--- src/rtl/card_draw_arbiter_pkg.sv ---
// Shared card definitions for the blackjack datapath: the packed card format
// and the deck geometry constants used by the draw arbiter and decoder.
package card_draw_arbiter_pkg;

   localparam int DECK_CARDS = 52;
   localparam int SUIT_CARDS = 13;

   localparam logic [3:0] ACE = 4'd1;

   typedef struct packed {
      logic [1:0] suit;
      logic [3:0] rank;
   } card_t;

endpackage

--- src/rtl/card_draw_arbiter_decode.sv ---
// Combinational decode of a deck position 0..51 into {suit, rank}, with
// suit = idx / 13 and rank = (idx % 13) + 1.
module card_index_decode
   import card_draw_arbiter_pkg::*;
(
   input  logic [5:0] idx,
   output card_t      card
);

   logic [1:0] suit;
   logic [5:0] base;
   logic [5:0] offset;

   // Compare against suit boundaries instead of dividing; only four suits exist.
   always_comb begin
      suit = 2'd0;
      base = 6'd0;
      if (idx >= 6'(3 * SUIT_CARDS)) begin
         suit = 2'd3;
         base = 6'(3 * SUIT_CARDS);
      end else if (idx >= 6'(2 * SUIT_CARDS)) begin
         suit = 2'd2;
         base = 6'(2 * SUIT_CARDS);
      end else if (idx >= 6'(SUIT_CARDS)) begin
         suit = 2'd1;
         base = 6'(SUIT_CARDS);
      end
      offset    = idx - base;
      card.suit = suit;
      card.rank = offset[3:0] + ACE;
   end

endmodule

--- src/rtl/card_draw_arbiter.sv ---
// Shared card source: dealt-mask deck, free-running LFSR pick with linear
// probing, and round-robin arbitration between dealer and player draws.
module card_draw_arbiter
   import card_draw_arbiter_pkg::*;
#(
   parameter int          DECK_SIZE  = DECK_CARDS,
   parameter int          LOW_THRESH = 15,
   parameter logic [15:0] LFSR_SEED  = 16'hACE1
) (
   input  logic       clk,
   input  logic       reset,
   input  logic       dealer_req,
   input  logic       player_req,
   input  logic       shuffle_req,
   output logic [5:0] card,
   output logic       card_valid,
   output logic       grant_dealer,
   output logic       grant_player,
   output logic       busy,
   output logic [5:0] cards_left,
   output logic       deck_low
);

   typedef enum logic [2:0] {
      S_IDLE,
      S_SHUFFLE,
      S_PICK,
      S_PROBE,
      S_DELIVER
   } arb_state_t;

   arb_state_t state;
   arb_state_t next_state;

   logic [15:0]          lfsr;
   logic [DECK_SIZE-1:0] mask;
   logic [5:0]           idx;
   logic [5:0]           pick_idx;
   logic [5:0]           count;
   logic                 dealer_pend;
   logic                 player_pend;
   logic                 shuffle_pend;
   logic                 last_player;
   logic                 win_player;
   logic                 pick_player;
   logic                 draw_pend;
   logic                 slot_taken;
   logic                 dealer_clr;
   logic                 player_clr;
   card_t                card_reg;
   card_t                decoded;

   assign draw_pend  = dealer_pend | player_pend;
   assign slot_taken = mask[idx];
   assign dealer_clr = (state == S_DELIVER) && !win_player;
   assign player_clr = (state == S_DELIVER) && win_player;

   // Player wins only when alone, or when both wait and the dealer was served last.
   assign pick_player = player_pend && (!dealer_pend || !last_player);

   // Fold the 6-bit random value into the deck range.
   assign pick_idx = (lfsr[5:0] >= 6'(DECK_SIZE)) ? lfsr[5:0] - 6'(DECK_SIZE) : lfsr[5:0];

   card_index_decode u_decode (
      .idx  (idx),
      .card (decoded)
   );

   always_ff @(posedge clk or posedge reset) begin
      if (reset) begin
         state <= S_IDLE;
      end else begin
         state <= next_state;
      end
   end

   // An empty deck forces a shuffle before serving; the pending draw stays latched.
   always_comb begin
      next_state = state;
      case (state)
         S_IDLE: begin
            if (shuffle_pend) begin
               next_state = S_SHUFFLE;
            end else if (draw_pend) begin
               next_state = (count == 6'd0) ? S_SHUFFLE : S_PICK;
            end
         end
         S_SHUFFLE: next_state = S_IDLE;
         S_PICK:    next_state = S_PROBE;
         S_PROBE: begin
            if (!slot_taken) begin
               next_state = S_DELIVER;
            end
         end
         S_DELIVER: next_state = S_IDLE;
         default:   next_state = S_IDLE;
      endcase
   end

   always_comb begin
      card_valid   = (state == S_DELIVER);
      grant_dealer = (state == S_DELIVER) && !win_player;
      grant_player = (state == S_DELIVER) && win_player;
      busy         = (state != S_IDLE);
   end

   assign card       = card_reg;
   assign cards_left = count;
   assign deck_low   = (count < 6'(LOW_THRESH));

   // Galois LFSR, polynomial 0xB400; runs every cycle so request timing adds entropy.
   always_ff @(posedge clk or posedge reset) begin
      if (reset) begin
         lfsr <= LFSR_SEED;
      end else begin
         lfsr <= {1'b0, lfsr[15:1]} ^ ({16{lfsr[0]}} & 16'hB400);
      end
   end

   // A repeat pulse on an already-set flag is dropped; clearing wins over capture.
   always_ff @(posedge clk or posedge reset) begin
      if (reset) begin
         dealer_pend  <= 1'b0;
         player_pend  <= 1'b0;
         shuffle_pend <= 1'b0;
      end else begin
         dealer_pend  <= dealer_clr ? 1'b0 : (dealer_pend | dealer_req);
         player_pend  <= player_clr ? 1'b0 : (player_pend | player_req);
         shuffle_pend <= (state == S_SHUFFLE) ? 1'b0 : (shuffle_pend | shuffle_req);
      end
   end

   always_ff @(posedge clk or posedge reset) begin
      if (reset) begin
         win_player  <= 1'b0;
         last_player <= 1'b1;
      end else begin
         if (state == S_IDLE && next_state == S_PICK) begin
            win_player <= pick_player;
         end
         if (state == S_DELIVER) begin
            last_player <= win_player;
         end
      end
   end

   // Probe walks forward through the deck, wrapping from the last slot to 0.
   always_ff @(posedge clk or posedge reset) begin
      if (reset) begin
         idx <= 6'd0;
      end else if (state == S_PICK) begin
         idx <= pick_idx;
      end else if (state == S_PROBE && slot_taken) begin
         idx <= (idx == 6'(DECK_SIZE - 1)) ? 6'd0 : idx + 6'd1;
      end
   end

   always_ff @(posedge clk or posedge reset) begin
      if (reset) begin
         mask     <= '0;
         count    <= 6'(DECK_SIZE);
         card_reg <= '0;
      end else if (state == S_SHUFFLE) begin
         mask  <= '0;
         count <= 6'(DECK_SIZE);
      end else if (state == S_PROBE && !slot_taken) begin
         mask[idx] <= 1'b1;
         count     <= count - 6'd1;
         card_reg  <= decoded;
      end
   end

endmodule
--- config.mk ---
export PLATFORM = asap7
export DESIGN_NAME = card_draw_arbiter
export DESIGN_NICKNAME = d
export VERILOG_FILES = /design/src/rtl/card_draw_arbiter_pkg.sv /design/src/rtl/card_draw_arbiter_decode.sv /design/src/rtl/card_draw_arbiter.sv
export SDC_FILE = /design/constraint.sdc
export NUM_CORES = 1
export LEC_CHECK = 0
export BUFFER_PORTS_ARGS = -buffer_cell BUFx2_ASAP7_75t_R
export CAP_MARGIN = 10
export CORE_AREA = 1.5 1.5 17.4 17.6
export CORNER = BC
export DETAILED_ROUTE_END_ITERATION = 6
export DIE_AREA = 0 0 18.9 19.1
export PLACE_DENSITY = 0.47
export SYNTH_ARGS = -nofsm -noshare
export SYNTH_HDL_FRONTEND = slang
export SYNTH_SLANG_ARGS = --single-unit
--- constraint.sdc ---
# times in ps, capacitances in fF
create_clock -name clk -period 430 [get_ports clk]
set_input_delay 64.5 -clock clk [delete_from_list [all_inputs] [get_ports clk]]
set_output_delay 64.5 -clock clk [all_outputs]
set_load 1 [all_outputs]
**After elaboration in Yosys (flattened, before gate mapping)**

Index checks and enable logic that the tools add are counted.

- $add $sub $neg: 5
- Order comparisons: 7
- Equal/unequal tests: 6
- Multiplexer cells: 26
- Bitwise operators: 7
- Reductions and logical operators: 18

Operators with widths:

| cell | number |
|---|---|
| $mux W52 | 2 |
| $or A52 B52 Y52 | 1 |
| $mux W6 | 6 |
| $xor A15 B16 Y16 | 1 |
| $ge A6 B6 Y1 const B | 2 |
| $mux W4 | 3 |
| $eq A3 B2 Y1 const B | 3 |
| $mux W3 | 3 |
| $pmux W3 S3 | 1 |
| $logic_and A1 B1 Y1 | 7 |
| $lt A6 B7 Y1 const B | 1 |
| $add A6 B1 Y6 const B | 1 |
| $bmux W1 S6 | 1 |
| $demux W1 S6 | 1 |
| $eq A6 B6 Y1 const B | 1 |
| $ge A6 B1 Y1 const B | 1 |
| $ge A6 B4 Y1 const B | 1 |
| $ge A6 B5 Y1 const B | 1 |
| $logic_not A6 Y1 | 1 |
| $lt A6 B4 Y1 const B | 1 |
| $mux W1 | 6 |
| $mux W2 | 3 |
| $sub A6 B1 Y6 const B | 1 |
| $sub A6 B6 Y6 const B | 1 |
| other kinds (12) | 19 |

- Flip-flop bits (word level): 94
- Output and inout port bits: 17
- Word-level logic and storage cells: 81

**Longest topological paths before layout**

Gate-level depths: netlist of the first run.

- Depth after elaboration: 7
- Depth in mapped cells: 13

**Hierarchy**

Synthesis of the first run repeated with hierarchy kept, for this count alone.

- Cell total of the unflattened synthesis: 540
- Area total of the unflattened synthesis: 78.076 um^2

By module, submodules not included:

| module | instances | cells each | area an instance (um^2) | seq. area each (um^2) |
|---|---|---|---|---|
| card_draw_arbiter | 1 | 482 | 72.113 | 35.634 |
| card_index_decode | 1 | 58 | 5.963 | 0.000 |

**Worst setup path after synthesis of the first run**

Ideal clock, no wire load.

- Path kind: flip-flop to flip-flop
- Start: reg idx[0]
- End: reg card_reg, in the netlist card[3]
- Library setup time: 14.6 ps
- Arrival: 303.4 ps
- Required time: 415.4 ps
- Setup slack: 112.0 ps
- Cell stages (with the launch flop): 14
- Buffers on the path: 3
- Period minus slack after synthesis: 318.0 ps
- Cell sequence: DFFASRHQNx1 -> BUFx2 -> BUFx3 -> OR3x1 -> BUFx2 -> NAND2x1 -> AO221x1 -> OR3x1 -> INVx1 -> FAx1 -> XNOR2x2 -> XNOR2x2 -> NAND2x1 -> OA21x2

- Word-level cells in the longest chain between the ends: 6
- Elaborated cells on any way between the ends: 13
- Those cells by class: add/sub (2); order compare (3); mux (5); reduce/logical (3)

RTL lines:

| what | line | source |
|---|---|---|
| from (decl) | card_draw_arbiter.sv:37 | `logic [5:0] idx;` |
| from (signal assigned) | card_draw_arbiter.sv:152 | `idx <= pick_idx;` |
| from (signal assigned) | card_draw_arbiter.sv:154 | `idx <= (idx == 6'(DECK_SIZE - 1)) ? 6'd0 : idx + 6'd1;` |
| $ge A6 B4 Y1 | card_draw_arbiter_decode.sv:24 | `end else if (idx >= 6'(SUIT_CARDS)) begin` |
| $mux W4 | card_draw_arbiter_decode.sv:24 |  |
| $mux W4 | card_draw_arbiter_decode.sv:21 | `end else if (idx >= 6'(2 * SUIT_CARDS)) begin` |
| $mux W4 | card_draw_arbiter_decode.sv:18 | `if (idx >= 6'(3 * SUIT_CARDS)) begin` |
| $sub A4 B4 Y4 | card_draw_arbiter_decode.sv:28 | `offset = idx - base;` |
| $add A4 B1 Y4 | card_draw_arbiter_decode.sv:30 | `card.rank = offset[3:0] + ACE;` |
| to (signal assigned) | card_draw_arbiter.sv:169 | `card_reg <= decoded;` |
| to (decl) | card_draw_arbiter.sv:50 | `card_t card_reg;` |

Parallel ways exist; a longest one is shown, timed or not. The select of a mux whose other input is x is not followed.
A chain may end at the register's enable or synchronous reset.

**Worst setup path after layout of the first run**

- Start: reg idx[0]
- End: reg mask[47]

- Word-level cells in the longest chain between the ends: 7
- Elaborated cells on any way between the ends: 13
- Those cells by class: order compare (2); mux (6); bitwise (1); reduce/logical (4)

RTL lines:

| what | line | source |
|---|---|---|
| $lt A6 B7 Y1 (not written as such) / $ge A6 B1 Y1 (equally long branches) | card_draw_arbiter.sv:167 | `mask[idx] <= 1'b1;` |
| $logic_and A1 B1 Y1 (not written as such) | card_draw_arbiter.sv:167 |  |
| $mux W1 (not written as such) | card_draw_arbiter.sv:167 |  |
| $demux W1 S6 | card_draw_arbiter.sv:167 |  |
| $or A52 B52 Y52 (no source line) | n/a |  |
| $mux W52 | card_draw_arbiter.sv:166 | `end else if (state == S_PROBE && !slot_taken) begin` |
| $mux W52 | card_draw_arbiter.sv:163 | `end else if (state == S_SHUFFLE) begin` |
| to (signal assigned) | card_draw_arbiter.sv:160 | `mask <= '0;` |
| to (signal assigned) | card_draw_arbiter.sv:164 | `mask <= '0;` |
| to (signal, indexed assignment) | card_draw_arbiter.sv:167 |  |
| to (decl) | card_draw_arbiter.sv:36 | `logic [DECK_SIZE-1:0] mask;` |

Parallel ways exist; a longest one is shown, timed or not. The select of a mux whose other input is x is not followed.

==> results of run 1 <==
## where the power goes
group | switching, W | leakage, nW | total, W | internal, W
Clock | 0.000129 | 1.21 | 0.000192 | 0.0000635
Combinational | 0.000427 | 26.3 | 0.000713 | 0.000286
Sequential | 0.0000458 | 9.79 | 0.000336 | 0.000290
## metal layers
metal | wire (um) | vias up | part of all wire (%) | track usage, %
M1 | - | 1851 | - | -
M2 | 712 | 2984 | 43 | 13.6
M3 | 796 | 193 | 48 | 10.6
M4 | 96 | 37 | 5.8 | 1.29
M5 | 37 | 0 | 2.3 | 1.59
M6 | 0 | 0 | 0 | 0
M7 | 0 | - | 0 | 0
## through the flow
step | setup WS, ps | hold slack [ps]
after global placement | 86.6 | 31.3
after detailed placement | 82.2 | 32.0
after CTS | 78.6 | 20.4
final | 73.1 | 21.8
after global routing | 62.5 | 18.0
after floorplan | 107 | 30.8
## layout by cell type (no fill, tap or decap), drive strengths merged, types with 3 or more instances in the layout
master     netlist  routed
AND2            15      15
AO221            5       5
TIEHI            1      94
AOI21           55      55
OA21            15      15
OR3             71      71
XNOR2            7       7
AND4             5       5
BUF             34      39
NOR2             7       7
AO21            21      21
OR4              9       9
XOR2             3       3
OR2              9       9
DFFASRHQN       94      94
AND3            12      12
AO211            3       3
OAI21           11      11
INV             70      75
OA211           22      22
NAND2           33      33
## worst reg2reg max path, stage by stage, from the launching register on
cell and delay [ps]:
DFFASRHQNx1 68, BUFx3 35, NAND2x1 30, OAI21x1 10, AO221x1 24, AO221x1 25
AO211x2 20, OR2x2 44, BUFx3 45, OR4x1 34, AOI21x1 9
## area by class of cell
class	count	area share, %
clock buffer	9	1.10
clock inverter	7	1.32
inverter	70	3.71
multi-input combinational	316	39.4
sequential	94	42.5
tap	118	4.11
tie	94	4.91
timing repair buffer	30	2.91
## cells by family after synthesis
| kind of cell | after synthesis | share of synthesized area (%) |
|---|---|---|
| AO/OA/AOI/OAI | 143 | 22.5 |
| XOR/XNOR | 10 | 2.15 |
| adder cells (fa/ha/maj) | 1 | 0.273 |
| buffers and inverters | 104 | 8.13 |
| flip-flops | 94 | 47.7 |
| other | 1 | 0.0585 |
| AND/OR/NAND/NOR | 162 | 19.3 |
## path summary, 6_finish.rpt
check	from	slack [ps]	endpoint
worst max-delay path	idx[0]	73	mask[47]
worst min-delay path	dealer_req	22	dealer_pend
worst max register to register	idx[0]	73	mask[47]
worst min register to register	lfsr[10]	28	lfsr[9]
max in group asynchronous	reset	277	mask[13]
min in group asynchronous	reset	58	win_player
==> key figures, run 1 <==
Placed design
  • Dpl cells: 722
  • Routability cong.: 0.559
  • Placement Cell Area: 81.8 um2
  • Post-DP HPWL: 1130 um
  • Port bufs: 21

Worst setup path
  • Slowest cell delay on critical path: 68 ps
  • Endpoint class of the critical path: flip-flop
  • Worst path depth: 10
  • Worst Path Required: 466 ps
  • Worst Reg-to-Reg Cells: 10
  • Crit Path Max Fanout: 30
  • Critical path cell sequence: BUFx3, NAND2x1, OAI21x1, AO221x1, AO221x1, AO211x2, OR2x2, BUFx3, OR4x1, AOI21x1
  • Crit start category: flip-flop
  • Bufs and invs on worst path: 2
  • WS Path Type: flip-flop to flip-flop
  • CP max-delay cell: DFFASRHQNx1
  • Crit path DAT: 393 ps
  • Crit-path leading delay family: simple AND/OR/NAND/NOR gates

Die
  • Die extent in y: 19.1 um
  • IO Count: 22
  • Initial core utilization: 29.6%
  • Die area: 361 um2
  • DIE WIDTH: 18.9 um
  • CORE AREA: 253 um2
  • Rows: 59

Clock tree
  • CTS tree: done
  • CTS Hold Bufs: 0
  • Clock root cell: BUFx4
  • Worst-path clk slew: 25 ps
  • CTS buffer count: 9
  • CTS Buffer Depth: 2
  • Clk sinks: 94
  • Post-CTS sizing: 0
  • # Post-CTS Setup Buffers: 0
  • Clock Latency Late Sink: 51 ps
  • H-Tree Depth: 3

Final layout
  • Fill count: 1,197
  • Antenna diode count: 0
  • Area of the multi-input gates: 33.0 um2
  • Final #Nets: 621
  • Ratio of cells with drive above 1 in the final layout: 20.6%
  • Register Area: 35.6 um2
  • Layout Utilization: 33.1%
  • Final std cells w/o fill: 738
  • Biggest regs: mask: 52 flops, lfsr: 16 flops
  • Area grow syn2layout: 12.1%
  • Max reg flops: 52
  • Top reg by flops: mask
  • Final Instance Area: 83.8 um2

Detailed routing
  • Detailed Route WL: 1640 um
  • Pre-antenna DRT Iters: 3
  • Routed via count: 5,065
  • ANT nets after route: 0
  • DR iter-0 viols: 126
  • Avg WL per Cell: 2.22 um
  • DR vias/cell: 6.86
  • Residual DRC: 0

Yosys
  • Syn_area_per_cell: 0.145 um2
  • Register area share after synthesis: 47.7%
  • Instance count of the mapped netlist: 515
  • Top cell type's share of synthesized area: 47.7%
  • Post-synth cell types: 35
  • Count leader, synth: DFFASRHQNx1
  • Asr flop ratio synth: 100%
  • Yosys top cell by area: DFFASRHQNx1
  • Main area contributors after synthesis: DFFASRHQNx1 (48%), AOI21x1 (8.6%), OR3x1 (8.3%)
  • Mapped Area: 74.8 um2
  • FF+latch count, synth: 94
  • Top_reg_cell synth: DFFASRHQNx1
  • Yosys warnings: 1
  • Synth cell count leaders: DFFASRHQNx1 (94), OR3x1 (71), INVx1 (68)

Global route
  • Number of global-route vias before repair: 4,621
  • Total congestion overflow: 0
  • First-pass GRT wire length: 2570 um
  • GR Util All Layers: 5.55%
  • Largest net degree at the start of global routing: 65

STA
  • Final period util: 83.0%
  • # setup viols final: 0
  • Slew @ Worst Pin: 236 ps
  • Setup TNS: 0 ps
  • Pins over their slew limit: 0
  • Final hold vios: 0
  • Rel. slew slack: 26.2%
  • Highest clock rate: 2.80 GHz
  • RSZ-0062 raised after global routing: no
  • Worst clock skew: 4.65 ps
  • Crit path time final: 357 ps

Status
  • Outcome: completed

Hold path
  • Worst min-delay path class: input pin to flip-flop
  • Hold depth: 3

Pwr
  • Leak: 37.3 nW
  • Max VDD drop: 4780 uV
  • Power after layout: 0.00124 W
  • Pwr Density: 14,800 nW/um2

Job
  • Total of max-cap violations: 0
No activity file was read; power rests on OpenSTA's default activity.
==> inputs of run 2 (changes only) <==
PLACE_DENSITY = 0.48   (was 0.47)
clock period = 315 ps   (was 430 ps; I/O delays follow)
==> key figures, run 2 (same netlist as run 1, synthesis figures left out) <==
STA
  • Worst Hold Slack: 3.86 ps
  • # setup viols final: 0
  • Final hold vios: 0
  • Crit path time final: 302 ps
  • Setup TNS: 0 ps
  • Rel. slew slack: 57.8%
  • Pins over their slew limit: 0
  • RSZ-0062 raised after global routing: no
  • Setup WS post-layout: 13.4 ps
  • Final period util: 95.8%
  • Slew @ Worst Pin: 135 ps
  • Worst clock skew: 4.85 ps
  • Highest clock rate: 3.32 GHz

Worst setup path
  • Crit path DAT: 339 ps
  • Critical path cell sequence: BUFx10, AND2x2, AND3x1, AO221x1, AO211x2, AO21x1, OR2x2, BUFx4f, OR3x1, AOI21x1
  • WS Path Type: flip-flop to flip-flop
  • Endpoint class of the critical path: flip-flop
  • Crit start category: flip-flop
  • Crit Path Max Fanout: 29
  • Slowest cell delay on critical path: 61 ps
  • Bufs and invs on worst path: 2
  • Worst Path Required: 352 ps
  • Crit-path leading delay family: simple AND/OR/NAND/NOR gates
  • CP max-delay cell: DFFASRHQNx1

Global route
  • Number of global-route vias before repair: 4,706
  • First-pass GRT wire length: 2560 um
  • Largest net degree at the start of global routing: 42
  • GR Util All Layers: 5.43%
  • Total congestion overflow: 0

Die
  • IO Count: 22
  • Initial core utilization: 29.6%
  • Die extent in y: 19.1 um
  • Die area: 361 um2
  • CORE AREA: 253 um2
  • Rows: 59
  • DIE WIDTH: 18.9 um

Hold path
  • Worst min-delay path class: input pin to flip-flop

Clock tree
  • Clock Latency Late Sink: 54 ps
  • Worst-path clk slew: 26 ps
  • H-Tree Depth: 3
  • CTS buffer count: 9
  • Clk sinks: 94
  • CTS tree: done
  • CTS Hold Bufs: 0
  • Clock root cell: BUFx4
  • CTS Buffer Depth: 2

Placed design
  • Post-DP HPWL: 1130 um
  • Dpl ws: 15.4 ps
  • Port bufs: 21
  • Routability cong.: 0.569

Pwr
  • Power after layout: 0.00176 W
  • Max VDD drop: 6250 uV
  • Pwr Density: 20,500 nW/um2
  • Leak: 39.3 nW

Final layout
  • Area of the multi-input gates: 33.0 um2
  • Biggest regs: mask: 52 flops, lfsr: 16 flops
  • Fill count: 1,206
  • Ratio of cells with drive above 1 in the final layout: 22.8%
  • Register Area: 35.6 um2
  • Final #Nets: 638
  • Antenna diode count: 0
  • Max reg flops: 52
  • Commonest non-fill, non-tap cells in the layout: DFFASRHQNx1 (94), TIEHIx1 (94), OR3x1 (71), INVx1 (67), AOI21x1 (55)
  • Top reg by flops: mask
  • Area grow syn2layout: 15.3%

Detailed routing
  • Routed via count: 5,081
  • Residual DRC: 0
  • DR vias/cell: 6.73
  • ANT nets after route: 0
  • DR iter-0 viols: 109
  • Pre-antenna DRT Iters: 4
  • Detailed Route WL: 1590 um
  • Avg WL per Cell: 2.11 um

Status
  • Outcome: completed

Job
  • Total of max-cap violations: 0
## run 2: area by class of cell
| class | count | share of cell area, % |
|---|---|---|
| Clock buffer | 9 | 1.07 |
| Clock inverter | 7 | 2.16 |
| Inverter | 70 | 3.60 |
| Multi-Input combinational cell | 316 | 38.3 |
| Sequential cell | 94 | 41.3 |
| Tap cell | 118 | 3.99 |
| Tie cell | 94 | 4.77 |
| Timing Repair Buffer | 47 | 4.79 |
## run 2: power by group
| group | internal [W] | switching [W] | total, W |
|---|---|---|---|
| Sequential | 0.000395 | 0.0000681 | 0.000464 |
| Clock | 0.0000933 | 0.000193 | 0.000287 |
| Combinational | 0.000431 | 0.000583 | 0.00101 |
## run 2: repair_timing
action | CTS | global route
setup buffers | 0 | 2
gates resized for setup | 0 | 2
endpoints found under the setup margin | 0 | 21
## run 2: tightest hold or removal path, stage by stage
cell and delay (ps):
BUFx2 10, INVx1 6, AOI21x1 6
## run 2: final timing paths
check	depth (start not counted)	endpoint	start	slack, ps
min reg2reg	1	lfsr[9]	lfsr[10]	32
min in group asynchronous	2	win_player	reset	20
max	10	mask[44]	idx[1]	13
max in group asynchronous	3	mask[28]	reset	211
max reg2reg	10	mask[44]	idx[1]	13
min	3	dealer_pend	dealer_req	4
## run 2: per-stage QoR
| stage | util, % | area, um2 | instances |
|---|---|---|---|
| after detailed placement | 32.9 | 83.2 | 737 |
| after floorplan | - | 78.8 | 608 |
| after global routing | 34.1 | 86.2 | 755 |
| after global placement | 32.9 | 83.2 | 737 |
| after CTS | 34.0 | 86.0 | 753 |
| final | 34.1 | 86.2 | 755 |
## run 2: layer usage
layer  track usage [%]  vias to the layer above  wire, um
M7                   0                        -         0
M5                1.37                        0        30
M6                   0                        0         0
M3                10.8                      153       786
M2                13.2                     3015       697
M4                1.06                       28        75
M1                   -                     1885         -
==> inputs of run 3 (changes only) <==
ABC_AREA = 1   (was default)
CORE_AREA = 1.2 1.2 18.6 18.8   (was 1.5 1.5 17.4 17.6)
DIE_AREA = 0 0 19.8 20   (was 0 0 18.9 19.1)
GPL_ROUTABILITY_DRIVEN = 0   (was default)
==> key figures, run 3 <==
STA
  • RSZ-0062 raised after global routing: no
  • # setup viols final: 0
  • Final period util: 95.9%
  • Worst clock skew: 6.02 ps
  • Crit path time final: 302 ps
  • Pins over their slew limit: 0
  • Highest clock rate: 3.31 GHz
  • Rel. slew slack: 56.1%
  • Final hold vios: 0
  • Slew @ Worst Pin: 140 ps
  • Setup TNS: 0 ps

Die
  • Rows: 64
  • Die area: 396 um2
  • DIE WIDTH: 19.8 um
  • Die extent in y: 20 um
  • CORE AREA: 300 um2
  • IO Count: 22
  • Initial core utilization: 29.9%

Hold path
  • Hold Crit Start: dealer_req
  • Hold depth: 2
  • Worst min-delay path class: input pin to flip-flop
  • End of the worst hold path: dealer_pend

Pwr
  • Power after layout: 0.00173 W
  • Max VDD drop: 5360 uV
  • Pint: 0.000792 W
  • Leak: 48.7 nW
  • Pwr Density: 17,200 nW/um2
  • Register share of total power: 25.6%
  • Logic pwr share: 57.2%
  • Sw power: 0.000933 W
  • Sw Ratio: 54.1%
  • Share of total power in the clock network: 17.2%

Yosys
  • Syn_area_per_cell: 0.133 um2
  • XOR/XNOR share of the synthesized area: 2.33%
  • Synth cell count leaders: NAND2x1 (106), DFFASRHQNx1 (94), INVx1 (89)
  • Main area contributors after synthesis: DFFASRHQNx1 (40%), AOI21x1 (11%), NAND2x1 (10%)
  • FF+latch count, synth: 94
  • Yosys top cell by area: DFFASRHQNx1
  • Mapped Area: 89.4 um2
  • Top_reg_cell synth: DFFASRHQNx1
  • Post-synth cell types: 32
  • Register area share after synthesis: 39.8%
  • Instance count of the mapped netlist: 673
  • Simple-gate share of the synthesized area: 25.7%
  • Largest family of logic cells by synthesized area: simple AND/OR/NAND/NOR gates
  • Count leader, synth: NAND2x1
  • Adder-cell share of the synthesized area: 0.228%
  • Asr flop ratio synth: 100%
  • Top cell type's share of synthesized area: 39.8%
  • Yosys warnings: 1
  • Compound-Gate Fraction of Synth Area: 21.6%

Clock tree
  • Worst-path clk slew: 28 ps
  • CTS Buffer Depth: 2
  • Post-CTS sizing: 0
  • H-Tree Depth: 3
  • Clk sinks: 94
  • Clock Latency Late Sink: 54 ps
  • Clock root cell: BUFx4
  • CTS buffer count: 9
  • CTS tree: done

Final layout
  • Fill count: 1,530
  • Commonest non-fill, non-tap cells in the layout: NAND2x1 (106), DFFASRHQNx1 (94), TIEHIx1 (94), INVx1 (88), AOI21x1 (86)
  • Area grow syn2layout: 12.4%
  • Register Area: 35.6 um2
  • Commonest non-fill, non-tap cell in the layout: NAND2x1
  • Area of the multi-input gates: 44.8 um2
  • Ratio of cells with drive above 1 in the final layout: 14.8%
  • Top reg by flops: mask
  • Antenna diode count: 0
  • Biggest regs: mask: 52 flops, lfsr: 16 flops
  • Final #Nets: 792
  • Max reg flops: 52

Detailed routing
  • Residual DRC: 0
  • Routed via count: 5,928
  • ANT nets after route: 0
  • DR vias/cell: 6.45
  • Detailed Route WL: 1900 um
  • Pre-antenna DRT Iters: 3
  • DR iter-0 viols: 91
  • Avg WL per Cell: 2.07 um

Placed design
  • Post-DP HPWL: 1300 um
  • Port bufs: 21

Global route
  • Total congestion overflow: 0
  • Largest net degree at the start of global routing: 58
  • Number of global-route vias before repair: 5,435
  • First-pass GRT wire length: 2970 um
  • GR Util All Layers: 5.95%

Worst setup path
  • Flop2flop setup slack: 13 ps
  • RR Startpoint: idx[3]
  • Endpoint class of the critical path: flip-flop
  • Worst Path Required: 355 ps
  • Worst Reg-to-Reg Cells: 12
  • Crit Path Max Fanout: 7
  • Reg-to-reg critical path endpoint: card[3]
  • Crit path DAT: 342 ps
  • WS Path Type: flip-flop to flip-flop
  • Crit start category: flip-flop

Job
  • Total of max-cap violations: 0

Status
  • Outcome: completed
==> run 3: cell types whose count changed after synthesis, sizes merged, moves of 7 or more <==
cell | before | now
AND3 | 12 | 62
AO21 | 21 | 12
AOI21 | 55 | 86
BUF | 34 | 45
INV | 70 | 95
NAND2 | 33 | 106
NOR2 | 7 | 58
OA21 | 15 | 5
OA211 | 22 | 0
OAI21 | 11 | 55
OR3 | 71 | 0
OR4 | 9 | 2
XOR2 | 3 | 12
==> run 3: critical path, cell delays in order, from the launching register on <==
cell	delay (ps)
DFFASRHQNx1	63
INVx3	22
AND3x1	24
AO21x1	14
NOR2x1	14
AND2x2	24
XOR2x2	22
FAx1	17
XNOR2x2	28
XOR2x2	25
AND2x2	15
NOR2x1	8
OAI21x1	9
==> run 3: per-layer routing <==
| metal | up-vias | track usage, % | routed length, um | share of wire, % |
|---|---|---|---|---|
| M1 | 2269 | - | - | - |
| M2 | 3496 | 15.0 | 872 | 46 |
| M3 | 153 | 11.6 | 922 | 49 |
| M4 | 10 | 1.68 | 92 | 4.8 |
| M5 | 0 | 0.726 | 12 | 0.63 |
| M6 | 0 | 0 | 0 | 0 |
| M7 | - | 0 | 0 | 0 |
==> run 3: cell families (layout without fill, tap and decap cells) <==
logic type | Yosys count | count (layout)
simple gates | 256 | 256
compound gates | 168 | 168
buf+inv | 140 | 165
flops | 94 | 94
xor+xnor | 13 | 13
fa+ha+maj | 1 | 1
other cells | 1 | 94
==> run 3: power groups by stage <==
stage               Clock (W)  Sequential [W]  Combinational (W)
CTS                  0.000302        0.000442           0.000995
global placement            0        0.000452           0.000994
floorplan                   0        0.000433           0.000910
global route         0.000319        0.000446            0.00104
detailed placement          0        0.000452           0.000995
finish               0.000298        0.000441           0.000987
==> run 3: worst max path at each step <==
stage | start | to | slack, ps
2_1_floorplan | idx[3] | card[3] | 3
3_3_place_gp | idx[3] | card[3] | 25
3_5_place_dp | idx[3] | card[3] | 19
4_1_cts | idx[3] | card[3] | 13
5_1_grt | idx[3] | card[3] | 5
6_report | idx[3] | card[3] | 13
==> run 3: metrics by stage <==
stage	instance area [um2]	instances	util (%)	hold WS, ps	setup slack (ps)
final	101	919	33.6	5.62	12.9
after global routing	101	919	33.6	0.520	4.53
after CTS	100	918	33.5	0.619	13.2
after detailed placement	97.5	902	32.5	31.1	18.7
after global placement	97.5	902	32.5	31.0	24.7
after floorplan	93.6	766	-	30.8	2.68
==> run 3: what timing repair did <==
action                                  in CTS  in global routing
setup buffers                                0                  0
endpoints found under the hold margin        0                  1
endpoints found under the setup margin       0                  0
hold buffers                                 0                  1
==> run 3: area by class of cell <==
cell class | instances | share of cell area (%)
Multi-Input combinational cell | 438 | 44.5
Timing Repair Buffer | 54 | 4.84
Clock inverter | 7 | 2.07
Tie cell | 94 | 4.09
Inverter | 95 | 4.39
Clock buffer | 9 | 0.913
Tap cell | 128 | 3.71
Sequential cell | 94 | 35.4
